File: src/rtl/pipe_stage_skid_pkg.sv
// Shared definitions for the skid-buffered pipeline stage: state encoding
// (which doubles as the occupancy count) and the default link register.
package pipe_stage_skid_pkg;

    localparam logic [1:0] ST_EMPTY = 2'd0;
    localparam logic [1:0] ST_ONE   = 2'd1;
    localparam logic [1:0] ST_FULL  = 2'd2;

    localparam logic [4:0] LINK_REG_DFLT = 5'd31;

endpackage

File: src/rtl/pipe_entry_reg.sv
// One stored pipeline entry: a load-enabled register that clears on reset.
module pipe_entry_reg #(
    parameter int W = 8
) (
    input  logic         clk,
    input  logic         reset,
    input  logic         load_i,
    input  logic [W-1:0] d_i,
    output logic [W-1:0] q_o
);

    logic [W-1:0] q_q;

    // Capture the entry when loaded, otherwise hold it.
    always_ff @(posedge clk or posedge reset) begin
        if (reset) begin
            q_q <= '0;
        end else if (load_i) begin
            q_q <= d_i;
        end
    end

    assign q_o = q_q;

endmodule

File: src/rtl/pipe_stage_skid.sv
// Inter-stage pipeline register with valid/ready handshake and a two-entry
// skid buffer. in_ready comes straight from the state register, so no
// combinational ready path crosses the stage boundary.
module pipe_stage_skid
    import pipe_stage_skid_pkg::*;
#(
    parameter int          DATA_W     = 64,
    parameter int          CTRL_W     = 12,
    parameter int          REG_ADDR_W = 5,
    parameter int unsigned LINK_REG   = int'(LINK_REG_DFLT)
) (
    input  logic                  clk,
    input  logic                  reset,
    input  logic                  in_valid,
    output logic                  in_ready,
    input  logic [DATA_W-1:0]     in_data,
    input  logic [CTRL_W-1:0]     in_ctrl,
    input  logic [REG_ADDR_W-1:0] in_wreg,
    input  logic                  in_link,
    input  logic                  flush,
    output logic                  out_valid,
    input  logic                  out_ready,
    output logic [DATA_W-1:0]     out_data,
    output logic [CTRL_W-1:0]     out_ctrl,
    output logic [REG_ADDR_W-1:0] out_wreg,
    output logic                  out_link,
    output logic [1:0]            occupancy
);

    localparam int EW = DATA_W + CTRL_W + REG_ADDR_W + 1;

    logic [1:0]            state_q, state_d;
    logic                  in_fire, out_fire;
    logic [REG_ADDR_W-1:0] wreg_sel;
    logic [EW-1:0]         cap_d;
    logic [EW-1:0]         main_d, main_q, skid_q;
    logic                  main_ld, skid_ld;
    logic [CTRL_W-1:0]     main_ctrl;

    assign in_ready  = (state_q != ST_FULL);
    assign out_valid = (state_q != ST_EMPTY);
    assign occupancy = state_q;

    assign in_fire  = in_valid & in_ready;
    assign out_fire = out_valid & out_ready;

    // Linking instructions always write the link register.
    assign wreg_sel = in_link ? REG_ADDR_W'(LINK_REG) : in_wreg;
    assign cap_d    = {in_data, in_ctrl, wreg_sel, in_link};

    // Next-state and entry-load decode; flush overrides every transition.
    always_comb begin
        state_d = state_q;
        main_ld = 1'b0;
        skid_ld = 1'b0;
        main_d  = cap_d;
        if (flush) begin
            state_d = ST_EMPTY;
        end else begin
            case (state_q)
                ST_EMPTY: begin
                    if (in_fire) begin
                        state_d = ST_ONE;
                        main_ld = 1'b1;
                    end
                end
                ST_ONE: begin
                    if (in_fire && out_fire) begin
                        main_ld = 1'b1;
                    end else if (out_fire) begin
                        state_d = ST_EMPTY;
                    end else if (in_fire) begin
                        state_d = ST_FULL;
                        skid_ld = 1'b1;
                    end
                end
                ST_FULL: begin
                    if (out_fire) begin
                        state_d = ST_ONE;
                        main_ld = 1'b1;
                        main_d  = skid_q;
                    end
                end
                default: state_d = ST_EMPTY;
            endcase
        end
    end

    // State register; reset empties the stage immediately.
    always_ff @(posedge clk or posedge reset) begin
        if (reset) begin
            state_q <= ST_EMPTY;
        end else begin
            state_q <= state_d;
        end
    end

    pipe_entry_reg #(.W(EW)) u_main (
        .clk    (clk),
        .reset  (reset),
        .load_i (main_ld),
        .d_i    (main_d),
        .q_o    (main_q)
    );

    pipe_entry_reg #(.W(EW)) u_skid (
        .clk    (clk),
        .reset  (reset),
        .load_i (skid_ld),
        .d_i    (cap_d),
        .q_o    (skid_q)
    );

    assign {out_data, main_ctrl, out_wreg, out_link} = main_q;

    // Bubbles must never carry live control (RegWrite, MemWrite) downstream.
    assign out_ctrl = main_ctrl & {CTRL_W{out_valid}};

endmodule
File: config.mk
export PLATFORM = asap7
export DESIGN_NAME = pipe_stage_skid
export DESIGN_NICKNAME = d
export VERILOG_FILES = /design/src/rtl/pipe_stage_skid_pkg.sv /design/src/rtl/pipe_entry_reg.sv /design/src/rtl/pipe_stage_skid.sv
export SDC_FILE = /design/constraint.sdc
export NUM_CORES = 1
export LEC_CHECK = 0
export ABC_CLOCK_PERIOD_IN_PS = 470
export BUFFER_PORTS_ARGS = -buffer_cell BUFx2_ASAP7_75t_R
export CAP_MARGIN = 30
export CORE_ASPECT_RATIO = 1.75
export CORE_MARGIN = 1
export CORE_UTILIZATION = 45
export CORNER = BC
export DETAILED_ROUTE_END_ITERATION = 6
export PLACE_DENSITY = 0.76
export SLEW_MARGIN = 5
export SYNTH_ARGS = -nofsm -noshare
export SYNTH_HDL_FRONTEND = slang
export SYNTH_SLANG_ARGS = --single-unit
File: constraint.sdc
# times in ps, capacitances in fF
create_clock -name clk -period 470 [get_ports clk]
set_input_delay 94 -clock clk [delete_from_list [all_inputs] [get_ports clk]]
set_output_delay 94 -clock clk [all_outputs]
set_load 5 [all_outputs]
==> results of run 1 <==
## cells in the mapped netlist (2+ instances only)
cell type and instances:
AND2x2 6, AO21x1 165, AND5x1 82, AOI21x1 5, BUFx3 22, OA21x2 79, OAI21x1 83, DFFASRHQNx1 166
BUFx12f 5, BUFx2 136, OR4x1 2, NOR2x1 19, INVx1 152, NAND2x1 81, BUFx6f 2
## power by group through the flow
stage / registers, W / logic, W / clock network (W)
detailed placement: 0.000729 / 0.000502 / 0
floorplan: 0.000723 / 0.000452 / 0
finish: 0.000721 / 0.000502 / 0.000626
CTS: 0.000721 / 0.000504 / 0.000633
global placement: 0.000728 / 0.000493 / 0
global route: 0.000727 / 0.000526 / 0.000648
## metrics by stage
| step | instance area [um^2] | setup WS (ps) |
|---|---|---|
| finish | 156 | 101 |
| global route | 156 | 94.1 |
| CTS | 156 | 104 |
| detailed placement | 149 | 131 |
| global placement | 148 | 121 |
| floorplan | 143 | 63.9 |
## sequential cells by signal (all words and copies together), names as in the netlist
register and flops:
occupancy 2, u_main.q_o 82, u_skid.q_o 82
## path summary, 6_finish.rpt
| path | slack [ps] | start | endpoint |
|---|---|---|---|
| max reg2reg | 143 | occupancy[0] | u_main.q_o[79] |
| min | 40 | reset | u_skid.q_o[71] |
| max in group asynchronous | 340 | reset | u_main.q_o[64] |
| min in group clk | 46 | u_main.q_o[60] | u_main.q_o[60] |
| min reg2reg | 46 | u_main.q_o[60] | u_main.q_o[60] |
| max | 101 | occupancy[0] | in_ready |
## area by class of cell
cell class / count / area share, %
well taps: 168 / 3.13
tie cells: 166 / 4.64
flip-flops and latches: 166 / 40.2
inverters: 153 / 4.33
repair buffers: 188 / 9.65
multi-input cells: 527 / 33.5
clock inverters: 9 / 0.503
clock buffers: 23 / 4.01
## critical path, delay by kind of cell (launching register included)
family,cells,cell delay (ps)
buffers and inverters,2,78
AND/OR/NAND/NOR,1,25
flip-flops,1,103
## cells by family after synthesis
group	Yosys count	share of synthesized area [%]
AO/OA/AOI/OAI	333	24.3
buffers and inverters	318	14.9
flip-flops	166	46.4
other	1	0.0323
AND/OR/NAND/NOR	194	14.4
## routing by layer
| layer | track usage [%] | share of wire, % | up-vias |
|---|---|---|---|
| M1 | - | - | 3564 |
| M2 | 21.3 | 35 | 5250 |
| M3 | 20.1 | 51 | 659 |
| M4 | 2.69 | 9.9 | 101 |
| M5 | 2.97 | 3.5 | 0 |
| M6 | 0 | 0 | 0 |
| M7 | 0 | 0 | - |
==> results.cfg, run 1 <==
[cts]
clk-insertion-delay-late_ps = 62
tritoncts = done
clkSinkCount = 166
h-tree-depth = 4
root_buffer = BUFx8
cts_buffers = 17
cts_hold_buf = 0
cts_resized = 0
cts_buffer_depth = 2
cts_setup_buffers = 0
clk_pin_slew_ps = 12

[finish]
final_cell_mix = BUFx2, DFFASRHQNx1, TIEHIx1, AO21x1, INVx1
fin_cells = 1400
utilization_pct = 52.8
area_growth_pct = 15.5
multi_input_area_um2 = 52.5
drive_above_1_share_pct = 25.4
nets = 1306
final_common_cell = BUFx2
antennaDiodeCount = 0
seqCellArea_um2 = 62.9
fillers = 1548

[logic_synthesis]
yosys_register_bits = 166
synth_ff_type = DFFASRHQNx1
synth-seq-area-share_pct = 46.4
synth_top_area_cell = DFFASRHQNx1
netlist_instances = 1012
synth.distinct_cells = 22
yosys_warnings = 1
synth_area_um2 = 135
async_flop_share_pct = 100
yosysTopAreaCellShare_pct = 46.4
ys_top_cells_by_area = DFFASRHQNx1, AO21x1, BUFx2
synth_area_per_cell_um2 = 0.134

[pwr]
total_power_w = 0.00185
intPower_w = 0.00125
vdd_drop_max_mv = 3.83
power_density_nw_per_um2 = 11800
pwr-share-clk_pct = 33.9
power_switching_w = 0.000596
combPwrFrac_pct = 27.2
p_sw_share_pct = 32.2
p_seq_share_pct = 39.0
p_leak_nw = 69.4

[worst_setup_path]
cp.required_ps = 376
arrival_ps = 275
crit_chain = BUFx3, NAND2x1, BUFx2
crit_path_end_kind = primary output
reg2reg_depth = 5
slowest_stage = DFFASRHQNx1
cp_max_fo = 32
slowest_delay_ps = 103
worstSetupPathType = reg -> out
worst_setup_path_start_kind = flop

[floorplan]
die_area_um2 = 377
fp.dieH_um = 25.0
die-width_um = 15.1
start_util_pct = 45.7
core_um2 = 296
num_rows = 84
io_pins = 173

[route]
drt_iter0_drc = 346
drc = 0
wl_per_cell_um = 2.09
vias = 9574
dr_wl_m4_um = 289
via_per_inst = 6.84
wl_m3_um = 1500
wirelength_um = 2930
drt-m2-wl_um = 1040
firstDrtPassIters = 4
drtAntennaViolNets = 0

[grt]
track_usage_pct = 9.64
grt_pass1_wl_um = 4660
grt_max_degree = 111
grt.overflow.total = 0
grt_pass1_vias = 9080

[status]
status = finished, final reports clean

[sta]
skew_ps = 6.13
max_freq_mhz = 2710
hold_ws_ps = 40.0
fin_crit_sh_pct = 78.4
setup_viol = 0
tns_ps = 0
slew_headroom_pct = 30.7
maxSlewViolCount = 0
hold_viol = 0
min_period_ps = 369
rsz0062_at_grt = no
worst_slew_pin_slew_ps = 222

[placement]
dp_cells = 1368
portBuffers = 172
dpl.hpwl_um = 1910
routabilityCongestion = 0.554

[min_path]
hold_class = in -> async

[run]
drv_cap = 0
No activity file was read; power rests on OpenSTA's default activity.
==> run 2, diff against run 1 <==
ABC_CLOCK_PERIOD_IN_PS = 310   (was 470)
PLACE_DENSITY = 0.79   (was 0.76)
clock period = 310 ps   (was 470 ps; I/O delays follow)
==> results.cfg, run 2 (same netlist as run 1, synthesis figures left out) <==
[floorplan]
fp.dieH_um = 25.0
die_area_um2 = 377
num_rows = 84
core_um2 = 296
die-width_um = 15.1
io_pins = 173
start_util_pct = 45.7

[sta]
hold_ws_ps = 11.8
worst_slew_pin_slew_ps = 126
skew_ps = 4.72
tns_ps = 0
fin_crit_sh_pct = 89.5
min_period_ps = 278
max_freq_mhz = 3600
slew_headroom_pct = 60.6
hold_viol = 0
rsz0062_at_grt = no
maxSlewViolCount = 0
fin_ws_ps = 32.5
setup_viol = 0

[finish]
final_area_um2 = 158
fillers = 1522
final_cell_mix = BUFx2, DFFASRHQNx1, TIEHIx1, AO21x1, INVx1
multi_input_area_um2 = 52.5
nets = 1320
final_common_cell = BUFx2
antennaDiodeCount = 0
drive_above_1_share_pct = 26.2
area_growth_pct = 16.8
seqCellArea_um2 = 62.9

[route]
via_per_inst = 6.88
drt_iter0_drc = 233
dr_wl_m4_um = 295
drc = 0
wl_m3_um = 1500
wl_per_cell_um = 2.09
drtAntennaViolNets = 0
vias = 9735
firstDrtPassIters = 4
drt-m2-wl_um = 1050
wirelength_um = 2960

[run]
drv_cap = 0

[cts]
clk_pin_slew_ps = 12
cts_resized = 0
root_buffer = BUFx8
clkSinkCount = 166
cts_buffer_depth = 2
clk-insertion-delay-late_ps = 60
cts_hold_buf = 0
h-tree-depth = 4
tritoncts = done
cts_buffers = 17
cts_setup_buffers = 0

[worst_setup_path]
cp.required_ps = 248
crit_path_end_kind = primary output
worst_setup_path_start_kind = flop
arrival_ps = 216
cp_max_fo = 35
worstSetupPathType = reg -> out

[grt]
grt.overflow.total = 0
grt_max_degree = 83
grt_pass1_vias = 9217
track_usage_pct = 9.65
grt_pass1_wl_um = 4690

[min_path]
hold_class = in -> async

[placement]
dpl.hpwl_um = 1930
place_area_um2 = 150
dpl_worst_slack_ps = 63.6
routabilityCongestion = 0.552
portBuffers = 172

[pwr]
power_density_nw_per_um2 = 17900
total_power_w = 0.00283
vdd_drop_max_mv = 5.72
p_leak_nw = 72.0

[status]
status = finished, final reports clean
[run 2: cell types whose count changed in the layout (fill, tap and decap cells not counted), sizes merged]
cell	change
BUF	+12
INV	+1
CKINVDC	+1
[run 2: report_power, final]
group | internal [W] | switching, W | total [W]
clock network | 0.000601 | 0.000375 | 0.000977
logic | 0.000343 | 0.000420 | 0.000763
registers | 0.000968 | 0.000123 | 0.00109
[run 2: per-layer routing]
metal | share of wire [%] | track usage (%)
M3 | 51 | 20.0
M6 | 0 | 0
M2 | 36 | 21.3
M4 | 10 | 2.78
M7 | 0 | 0
M5 | 3.6 | 2.97
[run 2: area by class of cell]
cell class,count,share of cell area [%]
Tie cell,166,4.59
Multi-Input combinational cell,527,33.2
Sequential cell,166,39.8
Tap cell,168,3.10
Clock buffer,21,3.94
Clock inverter,11,0.774
Timing Repair Buffer,202,10.4
Inverter,153,4.28
[run 2: metrics by stage]
| stage | util [%] | std cells |
|---|---|---|
| 6_report | 53.4 | 1414 |
| 5_1_grt | 53.4 | 1414 |
| 4_1_cts | 53.3 | 1413 |
| 3_5_place_dp | 50.8 | 1381 |
| 3_3_place_gp | 50.8 | 1381 |
| 2_1_floorplan | - | 1177 |
[run 2: final timing paths]
check                           cells past startpoint      startpoint  slack, ps              to
worst max register to register                      5    occupancy[1]         73  u_skid.q_o[19]
worst max-delay path                                3    occupancy[0]         32        in_ready
worst min-delay path                                2           reset         12  u_skid.q_o[71]
worst min register to register                      2  u_main.q_o[18]         47  u_main.q_o[18]
max in group asynchronous                           3           reset        206  u_skid.q_o[23]
min in group clk                                    3      in_wreg[0]         14   u_skid.q_o[1]
[run 2: critical path: stages (launching register included)]
cell	delay, ps
DFFASRHQNx1	63
BUFx3	39
NAND2x1	25
BUFx2	24
==> run 3, diff against run 2 <==
CORE_ASPECT_RATIO = default   (was 1.75)
==> results.cfg, run 3 (same netlist as run 1, synthesis figures left out) <==
[sta]
slew_headroom_pct = 53.4
rsz0062_at_grt = no
hold_ws_ps = 7.68
tns_ps = 0
setup_viol = 0
max_freq_mhz = 3550
maxSlewViolCount = 0
skew_ps = 3.80
min_period_ps = 282
fin_crit_sh_pct = 90.9
hold_viol = 0
worst_slew_pin_slew_ps = 149

[grt]
grt.overflow.total = 0
grt_pass1_vias = 8907
grt_max_degree = 83
track_usage_pct = 9.48
grt_pass1_wl_um = 4560

[placement]
routabilityCongestion = 0.532
portBuffers = 172
dp_cells = 1331
dpl.hpwl_um = 1880

[pwr]
p_leak_nw = 67.3
p_sw_share_pct = 34.1
p_seq_share_pct = 43.0
power_density_nw_per_um2 = 16500
combPwrFrac_pct = 30.0
intPower_w = 0.00167
total_power_w = 0.00253
power_switching_w = 0.000864
pwr-share-clk_pct = 27.0
vdd_drop_max_mv = 5.41

[floorplan]
io_pins = 173
die_area_um2 = 375
num_rows = 63
start_util_pct = 46.1
core_um2 = 294
fp.dieH_um = 19.4
die-width_um = 19.4

[cts]
clk_pin_slew_ps = 15
tritoncts = done
cts_setup_buffers = 0
cts_buffers = 17
cts_resized = 0
cts_hold_buf = 0
clkSinkCount = 166
cts_buffer_depth = 2
root_buffer = BUFx4
h-tree-depth = 4
clk-insertion-delay-late_ps = 64

[finish]
utilization_pct = 52.0
fin_cells = 1361
drive_above_1_share_pct = 25.6
final_common_cell = BUFx2
nets = 1311
area_growth_pct = 12.9
antennaDiodeCount = 0
final_cell_mix = BUFx2, DFFASRHQNx1, TIEHIx1, AO21x1, INVx1

[run]
drv_cap = 0

[route]
vias = 9687
drtAntennaViolNets = 0
drt_iter0_drc = 310
via_per_inst = 7.12
firstDrtPassIters = 4
drc = 0
wirelength_um = 2900
wl_per_cell_um = 2.13

[status]
status = finished, final reports clean

[worst_setup_path]
cp.required_ps = 248
r2r_slack_ps = 53
worstSetupPathType = reg -> out
crit_path_end_kind = primary output
cp_max_fo = 23
worst_setup_path_start_kind = flop
arrival_ps = 220

[min_path]
hold_class = in -> async
-- run 3: cell type report --
class	instances	area, um^2
tie	166	7.26
sequential	166	62.9
fill	1558	141
clock buffer	19	3.78
timing repair buffer	193	15.1
multi-input combinational	527	52.5
inverter	153	6.78
clock inverter	11	0.919
tap	126	3.67
-- run 3: path summary, 6_finish.rpt --
path                                startpoint        endpoint  cells past startpoint
worst max-delay path              occupancy[1]        in_ready                      3
min in group clk                   in_data[50]  u_skid.q_o[68]                      2
max in group asynchronous                reset  u_skid.q_o[43]                      3
worst min register to register  u_main.q_o[60]  u_main.q_o[60]                      2
worst max register to register    occupancy[1]  u_skid.q_o[15]                      5
worst min-delay path                     reset  u_skid.q_o[60]                      2
-- run 3: stage by stage --
step / cell area (um^2) / setup slack, ps
finish: 153 / 28.2
floorplan: 143 / 94.3
CTS: 153 / 25.2
detailed placement: 148 / 52.5
global route: 153 / 15.4
global placement: 148 / 53.4
-- run 3: layer usage --
layer / global-route usage, % / wire length (um) / up-vias
M7: 0 / 0 / -
M3: 18.9 / 1410 / 718
M5: 2.80 / 111 / 0
M2: 21.6 / 1000 / 5287
M4: 3.36 / 373 / 110
M1: - / - / 3572
M6: 0 / 0 / 0
-- run 3: power groups by stage --
stage          registers (W)  clock network [W]  logic [W]
6_report             0.00109           0.000683   0.000759
3_3_place_gp         0.00110                  0   0.000751
3_5_place_dp         0.00110                  0   0.000759
2_1_floorplan        0.00109                  0   0.000685
5_1_grt              0.00110           0.000712   0.000794
4_1_cts              0.00109           0.000690   0.000761
-- run 3: worst max-delay path, stage by stage (launching register included) --
cell and delay [ps]:
DFFASRHQNx1 64, INVx2 37, NAND2x1 27, BUFx2 25
